`config.mk`:
```
export PLATFORM = asap7
export DESIGN_NAME = pattern_detector
export DESIGN_NICKNAME = d
export VERILOG_FILES = /design/src/rtl/pattern_detector_pkg.sv /design/src/rtl/pattern_detector_sat_counter.sv /design/src/rtl/pattern_detector.sv
export SDC_FILE = /design/constraint.sdc
export NUM_CORES = 1
export LEC_CHECK = 0
export ABC_AREA = 1
export BUFFER_PORTS_ARGS = -buffer_cell BUFx2_ASAP7_75t_R
export CAP_MARGIN = 10
export CORE_ASPECT_RATIO = 0.9
export CORE_MARGIN = 1
export CORE_UTILIZATION = 53
export CORNER = TC
export DETAILED_ROUTE_END_ITERATION = 10
export PLACE_DENSITY_LB_ADDON = 0.05
export SLEW_MARGIN = 15
export SYNTH_ARGS = -nofsm -noshare
export SYNTH_HDL_FRONTEND = slang
export SYNTH_SLANG_ARGS = --single-unit
export TNS_END_PERCENT = 1
```
`constraint.sdc`:
```
# times in ps, capacitances in fF
create_clock -name clk -period 380 [get_ports clk]
set_clock_uncertainty 10 [all_clocks]
set_input_delay 38 -clock clk [delete_from_list [all_inputs] [get_ports clk]]
set_output_delay 38 -clock clk [all_outputs]
set_load 2 [all_outputs]
```
`src/rtl/pattern_detector_pkg.sv`:
```
// Shared types and defaults for the serial pattern detector.
package pattern_detector_pkg;

    typedef enum logic [1:0] {
        IDLE  = 2'd0,
        FILL  = 2'd1,
        ARMED = 2'd2
    } state_t;

    localparam int DEFAULT_MAX_LEN = 8;
    localparam int DEFAULT_CNT_W   = 16;

    // Width needed to hold a pattern length from 0 up to max_len inclusive.
    function automatic int len_width(input int max_len);
        return $clog2(max_len + 1);
    endfunction

endpackage

```
`src/rtl/pattern_detector_sat_counter.sv`:
```
// Saturating up-counter with synchronous clear; holds at all-ones.
module sat_counter #(
    parameter int WIDTH = 16
) (
    input  logic             clk,
    input  logic             reset,
    input  logic             clr,
    input  logic             inc,
    output logic [WIDTH-1:0] count
);

    logic [WIDTH-1:0] count_q;
    logic [WIDTH-1:0] count_d;

    always_comb begin
        count_d = count_q;
        if (clr) begin
            count_d = '0;
        end else if (inc && (count_q != {WIDTH{1'b1}})) begin
            count_d = count_q + WIDTH'(1);
        end
    end

    always_ff @(posedge clk) begin
        if (reset) begin
            count_q <= '0;
        end else begin
            count_q <= count_d;
        end
    end

    assign count = count_q;

endmodule

```
`src/rtl/pattern_detector.sv`:
```
// Serial bit-pattern detector with runtime-loadable pattern/length and
// optional overlapping matches; counts matches in a saturating counter.
module pattern_detector
    import pattern_detector_pkg::*;
#(
    parameter int MAX_LEN = DEFAULT_MAX_LEN,
    parameter int CNT_W   = DEFAULT_CNT_W
) (
    input  logic                           clk,
    input  logic                           reset,
    input  logic                           seq_valid,
    input  logic                           seq,
    input  logic                           cfg_load,
    input  logic [MAX_LEN-1:0]             pattern,
    input  logic [len_width(MAX_LEN)-1:0]  pattern_len,
    input  logic                           overlap_en,
    input  logic                           clear,
    output logic                           set,
    output logic [CNT_W-1:0]               match_count,
    output logic                           armed,
    output logic                           cfg_err
);

    localparam int LEN_W = len_width(MAX_LEN);

    state_t             state_q, state_d;
    logic [MAX_LEN-1:0] hist_q, hist_d;
    logic [LEN_W-1:0]   fill_q, fill_d;
    logic [MAX_LEN-1:0] pat_q, pat_d;
    logic [LEN_W-1:0]   len_q, len_d;
    logic               ovl_q, ovl_d;
    logic               set_q, set_d;

    logic               cur_legal;
    logic               new_legal;
    logic               accept;
    logic               match;
    logic [MAX_LEN-1:0] shift_hist;
    logic [LEN_W-1:0]   fill_inc;
    logic [MAX_LEN-1:0] len_mask;

    assign cur_legal = (len_q >= LEN_W'(2)) && (len_q <= LEN_W'(MAX_LEN));
    assign new_legal = (pattern_len >= LEN_W'(2)) && (pattern_len <= LEN_W'(MAX_LEN));

    // Only the low len_q history bits take part in the comparison.
    for (genvar gi = 0; gi < MAX_LEN; gi++) begin : g_mask
        assign len_mask[gi] = (LEN_W'(gi) < len_q);
    end

    assign shift_hist = {hist_q[MAX_LEN-2:0], seq};
    assign fill_inc   = (fill_q >= len_q) ? len_q : (fill_q + LEN_W'(1));
    assign accept     = seq_valid && !clear && !cfg_load && (state_q != IDLE);

    always_comb begin
        state_d = state_q;
        hist_d  = hist_q;
        fill_d  = fill_q;
        pat_d   = pat_q;
        len_d   = len_q;
        ovl_d   = ovl_q;
        match   = 1'b0;

        if (cfg_load) begin
            pat_d   = pattern;
            len_d   = pattern_len;
            ovl_d   = overlap_en;
            hist_d  = '0;
            fill_d  = '0;
            state_d = new_legal ? FILL : IDLE;
        end else if (clear) begin
            hist_d = '0;
            fill_d = '0;
            if (state_q == ARMED) begin
                state_d = FILL;
            end
        end else if (accept) begin
            hist_d = shift_hist;
            fill_d = fill_inc;
            if (fill_inc == len_q) begin
                match = (((shift_hist ^ pat_q) & len_mask) == '0);
                // Without overlap the window restarts, so the next match needs len_q fresh bits.
                if (match && !ovl_q) begin
                    fill_d  = '0;
                    state_d = FILL;
                end else begin
                    state_d = ARMED;
                end
            end
        end

        set_d = match;
    end

    always_ff @(posedge clk) begin
        if (reset) begin
            state_q <= IDLE;
            hist_q  <= '0;
            fill_q  <= '0;
            pat_q   <= '0;
            len_q   <= '0;
            ovl_q   <= 1'b0;
            set_q   <= 1'b0;
        end else begin
            state_q <= state_d;
            hist_q  <= hist_d;
            fill_q  <= fill_d;
            pat_q   <= pat_d;
            len_q   <= len_d;
            ovl_q   <= ovl_d;
            set_q   <= set_d;
        end
    end

    sat_counter #(
        .WIDTH (CNT_W)
    ) u_match_cnt (
        .clk   (clk),
        .reset (reset),
        .clr   (clear),
        .inc   (match),
        .count (match_count)
    );

    assign set     = set_q;
    assign armed   = (state_q == ARMED);
    assign cfg_err = !cur_legal;

endmodule
```
==> results of run 1 <==
==> metal layers <==
| metal | GRT usage (%) | share of wire, % | up-vias | wire length [um] |
|---|---|---|---|---|
| M7 | 0 | 0 | - | 0 |
| M2 | 21.62 | 49 | 1543 | 347 |
| M6 | 0 | 0 | 0 | 0 |
| M4 | 2.895 | 7.2 | 22 | 51 |
| M1 | - | - | 1156 | - |
| M5 | 1.971 | 2.8 | 0 | 20 |
| M3 | 12.79 | 40 | 100 | 284 |
==> final timing paths <==
path | end | start | slack [ps] | depth (start not counted)
max reg2reg | u_match_cnt.count[12] | fill_q[3] | 20 | 12
min reg2reg | hist_q[6] | hist_q[6] | 43 | 1
min | len_q[3] | pattern_len[3] | 7 | 3
max | u_match_cnt.count[12] | fill_q[3] | 20 | 12
==> registers in the layout, summed over array words and instances, names as in the netlist <==
signal / count
u_match_cnt.count: 16
pat_q: 8
hist_q: 7
fill_q: 4
len_q: 4
state_q: 2
ovl_q: 1
set: 1
==> logic make-up after synthesis <==
group | Yosys count | synth area share, %
buffers and inverters | 55 | 7.480
AO/OA/AOI/OAI | 99 | 27.63
AND/OR/NAND/NOR | 93 | 23.24
XOR/XNOR | 26 | 10.42
flip-flops | 43 | 31.23
==> synthesized netlist by cell type, types with 3 or more instances <==
cell / number
NAND3x1: 5
OA21x2: 21
DFFHQNx1: 43
AO21x1: 10
AND2x2: 6
INVx1: 42
BUFx2: 8
AOI21x1: 29
XNOR2x2: 5
NOR3x1: 3
NOR2x1: 29
OAI21x1: 21
NAND2x1: 41
NOR2x2: 3
XOR2x2: 20
BUFx6f: 3
OA211x2: 15
==> worst max-delay path: stages, from the launching register on <==
cell and delay [ps]:
DFFHQNx1 73, INVx1 26, NAND2x1 19, OAI21x1 20, AOI21x1 18, BUFx6f 24
AOI21x1 12, OAI21x1 27, NOR2x2 21, NAND3x2 20, BUFx4f 40, OAI21x1 17
AOI21x1 13
==> timing repair <==
action	4_1_cts	5_1_grt
endpoints found under the hold margin	16	0
setup buffers	2	4
pin swaps	0	1
hold buffers	17	0
cloned	0	0
endpoints found under the setup margin	15	15
gates resized for setup	1	2
==> power by group <==
part / switching [uW] / leakage (uW) / internal (uW)
Clock: 48.3 / 0.000708 / 21.3
Sequential: 4.02 / 0.00953 / 136
Combinational: 30.0 / 0.0312 / 26.4
==> cells in the final DEF (no fill, tap or decap), types with 20 or more instances in the layout <==
cell type,instances
BUFx2,59
AOI21x1,29
INVx1,42
NAND2x1,40
DFFHQNx1,43
XOR2x2,20
NOR2x1,28
OAI21x1,21
OA21x2,21
==> final cells by class <==
class                   instances  area, um2
well taps                      60      1.750
clock inverters                 2     0.1895
repair buffers                 72      5.657
inverters                      43      1.895
fillers                       423      26.68
multi-input cells             218      24.73
flip-flops and latches         43      12.54
clock buffers                   6     0.4811
==> metrics by stage <==
step	cells	setup WS (ps)	hold WS [ps]
after floorplan	316	3.807	23.69
after global placement	413	5.343	44.74
after detailed placement	413	0.1240	45.20
after CTS	440	4.478	6.476
after global routing	444	3.781	5.513
final	444	20.25	7.209
==> run summary, run 1 <==
WL final - 704 um
mapped cell area - 40.15 um2
die height - 10.26 um
CTS tree - built
HP Class - input port to flop
CORE AREA - 73.92 um2
clk buf depth - 2
top cell type's share of synthesized area - 31.23%
Tot Pwr - 266.5 uW
Worst-Margin Slew - 176.1 ps
Slew headroom - 44.96%
Mapped Avg Cell Area - 0.1271 um2
DRT iter0 DRCs - 48
crit path DAT - 391 ps
share of layout cells above drive strength 1 - 40.63%
port bufs - 37
CTS Buf Count - 5
Die Wd - 11.17 um
Fin. Hold Viols - 0
CP required - 411 ps
drt wl/cell - 1.586 um
ranking of synthesized cells by area - DFFHQNx1, NAND2x1, AOI21x1
Leak - 0.04146 uW
Yosys cell types - 25
placed cell area - 44.54 um2
clock-pin slew on the worst setup and hold paths - 41 ps
Max-Cap Viols - 0
startpoint types - flop
Async S/R FF share, synth - 0%
top_reg_cell synth - DFFHQNx1
vias per cell - 6.354
Die ar. - 114.6 um2
Setup TNS Final - 0 ps
Setup crit end kind - flop
GRT Overall Usage - 7.999%
antenna viol nets, final - 0
final net count - 402
worst-path fanout max - 16
num ports - 38
RSZ-0062 raised after global routing - no
ANT cells - 0
Mapped Cells - 316
final setup fails - 0
Final Critical Period - 359.7 ps
Seq cells post-synth - 43
VDD IR max - 1746 uV
Crit Path Class - flop to flop
Final GP Congestion - 0.5239
detailed-route DRC error count - 0
Area Overhead vs Synth - 17.65%
worst-skew pair later-pin latency - 58 ps
largest net degree at the start of global routing - 24
Synth Net Count - 335
Clock Sinks - 43
Core Util, Final - 63.91%
count of final max-slew check failures - 0
clock root buffer - BUFx2
1st-pass router iterations - 2
vias in the first global route - 2550
Syn. warnings - 1
DR vias - 2821
Max Freq - 2780 MHz
Detailed Place HPWL - 527.7 um
cell area after layout - 47.24 um2
global-route wire length before repair - 1169 um
H-tree Lvls - 2
grt ovf - 0
Final period util - 94.67%
register area share after synthesis - 31.23%
# rows - 30
post-synth top area cell - DFFHQNx1
outcome - completed
pwr dens - 5641 nW/um2
Initial Util - 54.32%
No activity file was read; power rests on OpenSTA's default activity.
==> run 2, diff against run 1 <==
CORE_UTILIZATION = 54   (was 53)
SYNTH_HIERARCHICAL = 1   (was not set)
SYNTH_MINIMUM_KEEP_SIZE = 0   (was not set)
==> run 2 against run 1 <==
Net effect: count of clock-buffer cells in the layout unchanged; combinational power up 18%; clock power up 32%; synthesized area up 9.2%; maximum frequency down 2.9%; first-iteration DRC count down 63%; total power up 12%; largest cell class unchanged; highest routed layer unchanged.
==> run summary, run 2 <==
Setup crit end kind - flop
clock-pin slew on the worst setup and hold paths - 43 ps (+2 ps)
top_reg_cell synth - DFFHQNx1
Worst-Margin Slew - 109.7 ps (-66.45 ps)
Initial Util - 55.41% (+1.1 points)
Reg2Reg Depth - 12 (unchanged)
worst-skew pair later-pin latency - 57 ps (about the same)
DR vias - 3078 (+9.1%)
Mapped Avg Cell Area - 0.1228 um2 (-3.4%)
Syn. warnings - 33 (+32)
Combinational Power Share - 22.2% (+1.0 points)
Seq cells post-synth - 43 (unchanged)
GRT Overall Usage - 8.237% (+0.24 points)
Setup TNS Final - 0 ps (unchanged)
Adder-Cell Fraction of Synth Area - 0% (unchanged)
post-synth top area cell - DFFHQNx1
crit path DAT - 407 ps (+16 ps)
Area Overhead vs Synth - 16.37%
Final Critical Period - 370.4 ps (+10.70 ps)
Slowest-stage cell, CP - DFFHQNx1
WL final - 790 um (+12%)
Critical Path Max Stage Delay - 84 ps (+11 ps)
Clock power frac - 30.8% (+4.7 points)
Async S/R FF share, synth - 0% (unchanged)
worst path cell trace - XNOR2x2 -> NAND2x1 -> OAI21x1 -> NOR3x1 -> NOR2x1 -> NAND3x1 -> NOR2x2 -> INVx2 -> NOR2x1 -> NAND2x1 -> OR3x1 -> AND2x2
reg-to-reg slack, setup - 10 ps (-11 ps)
most common cell in the netlist - NAND2x1
commonest non-fill, non-tap cells in the layout - BUFx2, NAND2x1, INVx1
Worst Setup SP - fill_q[2]
area fraction in compound gates after synthesis - 25.35% (-2.3 points)
R2R Path End - u_match_cnt/count[12]
CTS Buf Count - 5 (unchanged)
grt ovf - 0 (unchanged)
vias in the first global route - 2892 (+13%)
Sw Pwr - 89.36 uW (+8.6%)
vias per cell - 6.320 (-0.52%)
startpoint types - flop
Crit Path Class - flop to flop
ranking of synthesized cells by area - DFFHQNx1, NAND2x1, NOR2x1
CTS tree - built
Fin. Hold Viols - 0 (unchanged)
Leak - 0.04463 uW (+7.6%)
largest family of logic cells by synthesized area - simple AND/OR/NAND/NOR gates
Max-Cap Viols - 0 (unchanged)
sequential share of power - 47.0% (-5.7 points)
clock root buffer - BUFx2
# rows - 31 (+3.3%)
die height - 10.55 um (+2.8%)
RSZ-0062 raised after global routing - no
H-tree Lvls - 2 (unchanged)
commonest non-fill, non-tap cell in the layout - BUFx2
HP Class - input port to flop
Buf/Inv on CP - 1 (-2)
Yosys cell types - 32 (+28%)
top cell type's share of synthesized area - 28.61% (-2.6 points)
CORE AREA - 79.10 um2 (+7.0%)
internal power - 209.1 uW (+14%)
count of final max-slew check failures - 0 (unchanged)
num ports - 38 (unchanged)
antenna viol nets, final - 0 (unchanged)
Mapped Cells - 357 (+13%)
detailed-route DRC error count - 0 (unchanged)
Max Freq - 2699 MHz (-2.9%)
Simple-Gate Fraction of Synth Area - 30.47% (+7.2 points)
1st-pass router iterations - 2 (unchanged)
XOR/XNOR Fraction of Synth Area - 6.321% (-4.1 points)
Clock Sinks - 43 (unchanged)
Die ar. - 121.2 um2 (+5.8%)
FF-to-FF Start - fill_q[2]
pwr dens - 5852 nW/um2 (+3.8%)
share of layout cells above drive strength 1 - 39.53% (-1.1 points)
delay-heaviest family, CP - simple AND/OR/NAND/NOR gates
Synth top cells by count - NAND2x1, INVx1, DFFHQNx1
DRT iter0 DRCs - 18 (-63%)
mapped cell area - 43.83 um2 (+9.2%)
Final period util - 97.49% (+2.8 points)
VDD IR max - 2433 uV (+39%)
register area share after synthesis - 28.61% (-2.6 points)
final net count - 443 (+10%)
worst-path fanout max - 5 (-11)
Tot Pwr - 298.5 uW (+12%)
switching share of power - 29.94% (-0.94 points)
Die Wd - 11.50 um (+2.9%)
outcome - completed
clk buf depth - 2 (unchanged)
largest net degree at the start of global routing - 23 (-4.2%)
Slew headroom - 65.73% (+21 points)
Final GP Congestion - 0.5624 (+7.3%)
ANT cells - 0 (unchanged)
max reg flops - 16 (unchanged)
end of the critical path - u_match_cnt/count[12]
Detailed Place HPWL - 622.4 um (+18%)
Synth Net Count - 376 (+12%)
CP required - 417 ps (+5 ps)
port bufs - 37 (unchanged)
Crit path depth - 12 (unchanged)
final setup fails - 0 (unchanged)
drt wl/cell - 1.622 um (+2.3%)
global-route wire length before repair - 1305 um (+12%)
==> run 2: routing by layer <==
layer / GRT usage, % / routed length [um] / vias to the layer above
M4: 2.119 / 57 / 31
M5: 2.217 / 28 / 0
M2: 19.65 / 330 / 1644
M3: 16.04 / 373 / 131
M1: - / - / 1272
M6: 0 / 0 / 0
M7: 0 / 0 / -
==> run 2: per-stage QoR <==
step / utilization (%) / hold slack [ps] / std cells / setup WS (ps) / cell area [um2]
3_5_place_dp: 61.25 / 44.97 / 461 / 7.637 / 48.45
2_1_floorplan: - / 22.71 / 357 / 3.132 / 43.86
5_1_grt: 64.48 / 1.710 / 487 / 0.1164 / 51.00
3_3_place_gp: 61.25 / 44.68 / 461 / 11.51 / 48.45
4_1_cts: 64.24 / 3.100 / 485 / 4.685 / 50.81
6_report: 64.48 / 5.090 / 487 / 9.553 / 51.00
==> run 2: what timing repair did <==
| item | 4_1_cts | 5_1_grt |
|---|---|---|
| resized for setup | 0 | 1 |
| setup buffers | 0 | 2 |
| endpoints found under the setup margin | 0 | 6 |
| hold endpoints to repair | 15 | 0 |
| hold buffers | 16 | 0 |
==> run 2: power groups by stage <==
stage | registers, uW | logic [uW] | clock network (uW)
after floorplan | 146 | 53.5 | 0
after global placement | 146 | 63.4 | 0
after detailed placement | 146 | 63.6 | 0
after CTS | 140 | 66.5 | 93.2
after global routing | 141 | 69.4 | 96.7
final | 140 | 66.4 | 91.8
==> run 2: cell type report <==
| class | instances | area (um2) |
|---|---|---|
| Timing Repair Buffer | 74 | 5.759 |
| Clock inverter | 2 | 0.3937 |
| Inverter | 51 | 2.449 |
| Clock buffer | 6 | 0.8019 |
| Sequential cell | 43 | 12.55 |
| Multi-Input combinational cell | 249 | 27.24 |
| Fill cell | 431 | 28.10 |
| Tap cell | 62 | 1.808 |
==> run 2: cells by family (layout without fill, tap and decap cells) <==
family          Yosys count  in the layout
compound gates          102            102
xor+xnor                 17             17
buf+inv                  65            133
simple gates            130            130
flops                    43             43
==> run 2: how the worst min path moves through the flow <==
stage	start	to	slack (ps)	cells past startpoint
2_1_floorplan	reset	state_q[0]	23	1
3_3_place_gp	hist_q[6]	hist_q[6]	45	1
3_5_place_dp	hist_q[6]	hist_q[6]	45	1
4_1_cts	pattern_len[0]	len_q[0]	3	3
5_1_grt	pattern_len[0]	len_q[0]	2	3
6_report	pattern_len[0]	len_q[0]	5	3
==> run 2: worst register-to-register path, delay by kind of cell, from the launching register on <==
kind / cells / stage delay (ps)
AND/OR/NAND/NOR: 9 / 186
flip-flops: 1 / 84
XOR/XNOR: 1 / 45
AO/OA/AOI/OAI: 1 / 23
buffers and inverters: 1 / 13
==> run 3, diff against run 2 <==
CORE_ASPECT_RATIO = 0.7   (was 0.9)
CORE_UTILIZATION = 53   (was 54)
SYNTH_HIERARCHICAL = not set   (was 1)
SYNTH_MINIMUM_KEEP_SIZE = not set   (was 0)
==> run 3 against run 2 <==
Net effect: utilization increased by 0.24 points; sequential power about the same; largest power group unchanged; first-iteration DRC count increased by 94%; combinational power decreased by 16%.
==> run summary, run 3 (same netlist as run 1, synthesis figures left out) <==
DR vias - 2793 (-9.3%)
commonest non-fill, non-tap cells in the layout - BUFx2, INVx1, NAND2x1, DFFHQNx1, AOI21x1
global-route wire length before repair - 1182 um (-9.4%)
H-tree Lvls - 2 (unchanged)
count of final max-slew check failures - 0 (unchanged)
internal power - 208.5 uW (-0.26%)
Slowest-stage cell, CP - DFFHQNx2
Initial Util - 55.17% (-0.24 points)
Final Critical Period - 368.3 ps (-2.174 ps)
sequential share of power - 48.5% (+1.5 points)
antenna viol nets, final - 0 (unchanged)
vias per cell - 6.450 (+2.1%)
VDD IR max - 3929 uV (+61%)
worst-skew pair later-pin latency - 57 ps (about the same)
worst-path fanout max - 16 (+11)
M2 Track Usage GR - 22.66% (+3.0 points)
CORE AREA - 72.78 um2 (-8.0%)
M3 usage - 12.04% (-4.0 points)
pwr dens - 6164 nW/um2 (+5.3%)
area of the multi-input gates - 24.67 um2 (-9.4%)
Crit Path Class - flop to flop
Slew headroom - 45.74% (-20 points)
M4 GRT Util - 2.995% (+0.88 points)
Placed Instances - 403 (-13%)
num ports - 38 (unchanged)
DR WL M3 - 270 um (-28%)
# fillers - 394 (-8.6%)
Final GP Congestion - 0.5389 (-4.2%)
wire length on M2 - 364 um (+10%)
1st-pass router iterations - 3 (+1)
final setup fails - 0 (unchanged)
switching share of power - 28.18% (-1.8 points)
Clock power frac - 32.3% (+1.5 points)
post-route setup slack - 11.73 ps (+2.174 ps)
Worst-Margin Slew - 173.6 ps (+63.95 ps)
clk buf depth - 2 (unchanged)
share of layout cells above drive strength 1 - 40.42% (+0.89 points)
# rows - 26 (-16%)
drt wl/cell - 1.640 um (+1.1%)
outcome - completed
clock root buffer - BUFx2
CP required - 410 ps (-7 ps)
Most Used Layer, Global Route - M2
Leak - 0.04186 uW (-6.2%)
final net count - 399 (-9.9%)
WL final - 710 um (-10%)
Max Freq - 2715 MHz (+0.59%)
reg-to-reg slack, setup - 12 ps (+2 ps)
HP Class - input port to flop
Finished Layout Cells - 433 (-11%)
pre-CTS WS - 3.145 ps (-4.492 ps)
Clock Sinks - 43 (unchanged)
cell mode on critical path - AOI21x1
detailed-route DRC error count - 0 (unchanged)
Combinational Power Share - 19.1% (-3.1 points)
hold path depth - 3 (unchanged)
Setup crit end kind - flop
crit path DAT - 398 ps (-9 ps)
Reg2Reg Depth - 11 (-1)
Die ar. - 115.1 um2 (-5.0%)
Max-Cap Viols - 0 (unchanged)
clock-pin slew on the worst setup and hold paths - 43 ps (about the same)
Final period util - 96.91% (-0.57 points)
commonest non-fill, non-tap cell in the layout - BUFx2
port bufs - 37 (unchanged)
Critical Path Max Stage Delay - 83 ps (about the same)
Die Wd - 12.40 um (+7.9%)
Crit path depth - 11 (-1)
worst path cell trace - XOR2x2 -> NOR2x1 -> AOI21x1 -> BUFx6f -> AOI21x1 -> OAI21x1 -> NOR2x2 -> NAND3x2 -> BUFx3 -> OAI21x1 -> AOI21x1
CTS tree - built
largest net degree at the start of global routing - 24 (+4.3%)
Buf/Inv on CP - 2 (+1)
max reg flops - 16 (unchanged)
register area - 12.57 um2 (+0.12%)
die height - 9.282 um (-12%)
vias in the first global route - 2556 (-12%)
Detailed Place HPWL - 544.1 um (-13%)
GRT Overall Usage - 7.959% (-0.28 points)
M4 Routed Length - 59 um (+3.5%)
startpoint types - flop
CTS Buf Count - 5 (unchanged)
Fin. Hold Viols - 0 (unchanged)
delay-heaviest family, CP - compound AO/OA/AOI/OAI gates
Sw Pwr - 81.82 uW (-8.4%)
Area Overhead vs Synth - 17.32%
DRT iter0 DRCs - 35 (+17)
grt ovf - 0 (unchanged)
ANT cells - 0 (unchanged)
## run 3: changes by cell type in the layout (fill, tap and decap cells not counted), moves of 4 or more
cell / previous run / this run
INVx3: 4 / 0
XOR2x2: 8 / 20
AO21x1: 18 / 10
NOR2x1: 41 / 28
NAND2x1: 46 / 41
AND2x2: 11 / 6
BUFx3: 20 / 13
NOR2x2: 9 / 4
NAND2x2: 6 / 0
## run 3: what timing repair did
action	in CTS	in global routing
pin swaps	1	0
hold buffers	16	0
endpoints found under the hold margin	16	0
setup buffers	4	2
resized for setup	1	2
setup endpoints to repair	15	15
## run 3: layout make-up
cell class / instances / area share [%]
tap: 52 / 3.219
clock buffer: 7 / 1.950
sequential: 43 / 26.68
inverter: 43 / 4.024
timing repair buffer: 69 / 11.54
multi-input combinational: 218 / 52.37
clock inverter: 1 / 0.2167
## run 3: power groups by stage
stage | Clock (uW) | Sequential (uW) | Combinational [uW]
floorplan | 0 | 145 | 43.6
global placement | 0 | 147 | 50.7
detailed placement | 0 | 147 | 50.8
CTS | 95.2 | 141 | 55.5
global route | 99.0 | 141 | 58.3
finish | 93.9 | 141 | 55.5
## run 3: worst register-to-register path, stage by stage, from the launching register on
cell      delay (ps)
DFFHQNx2          83
XOR2x2            42
NOR2x1            14
AOI21x1           21
BUFx6f            24
AOI21x1           12
OAI21x1           24
NOR2x2            22
NAND3x2           19
BUFx3             46
OAI21x1           20
AOI21x1           14
## run 3: final timing paths
| path | start | to |
|---|---|---|
| setup / recovery | len_q[2] | u_match_cnt.count[10] |
| hold reg to reg | hist_q[6] | hist_q[6] |
| setup reg to reg | len_q[2] | u_match_cnt.count[10] |
| hold / removal | clear | u_match_cnt.count[15] |
## run 3: per-stage QoR
stage                     hold WS, ps  util [%]  power (uW)  area, um2  setup TNS (ps)
after floorplan                 23.69         -       189.0      40.15               0
after global placement          44.55     60.64       197.6      44.13               0
after detailed placement        45.76     60.64       197.7      44.13               0
after CTS                       2.852     64.38       291.5      46.86               0
after global routing            1.428     64.72       298.4      47.11         -0.8814
final                           4.339     64.72       290.4      47.11               0
## run 3: layer usage
| metal | share of wire, % | up-vias |
|---|---|---|
| M4 | 8.3 | 23 |
| M3 | 38 | 124 |
| M1 | - | 1149 |
| M7 | 0 | - |
| M2 | 51 | 1497 |
| M5 | 2.1 | 0 |
| M6 | 0 | 0 |
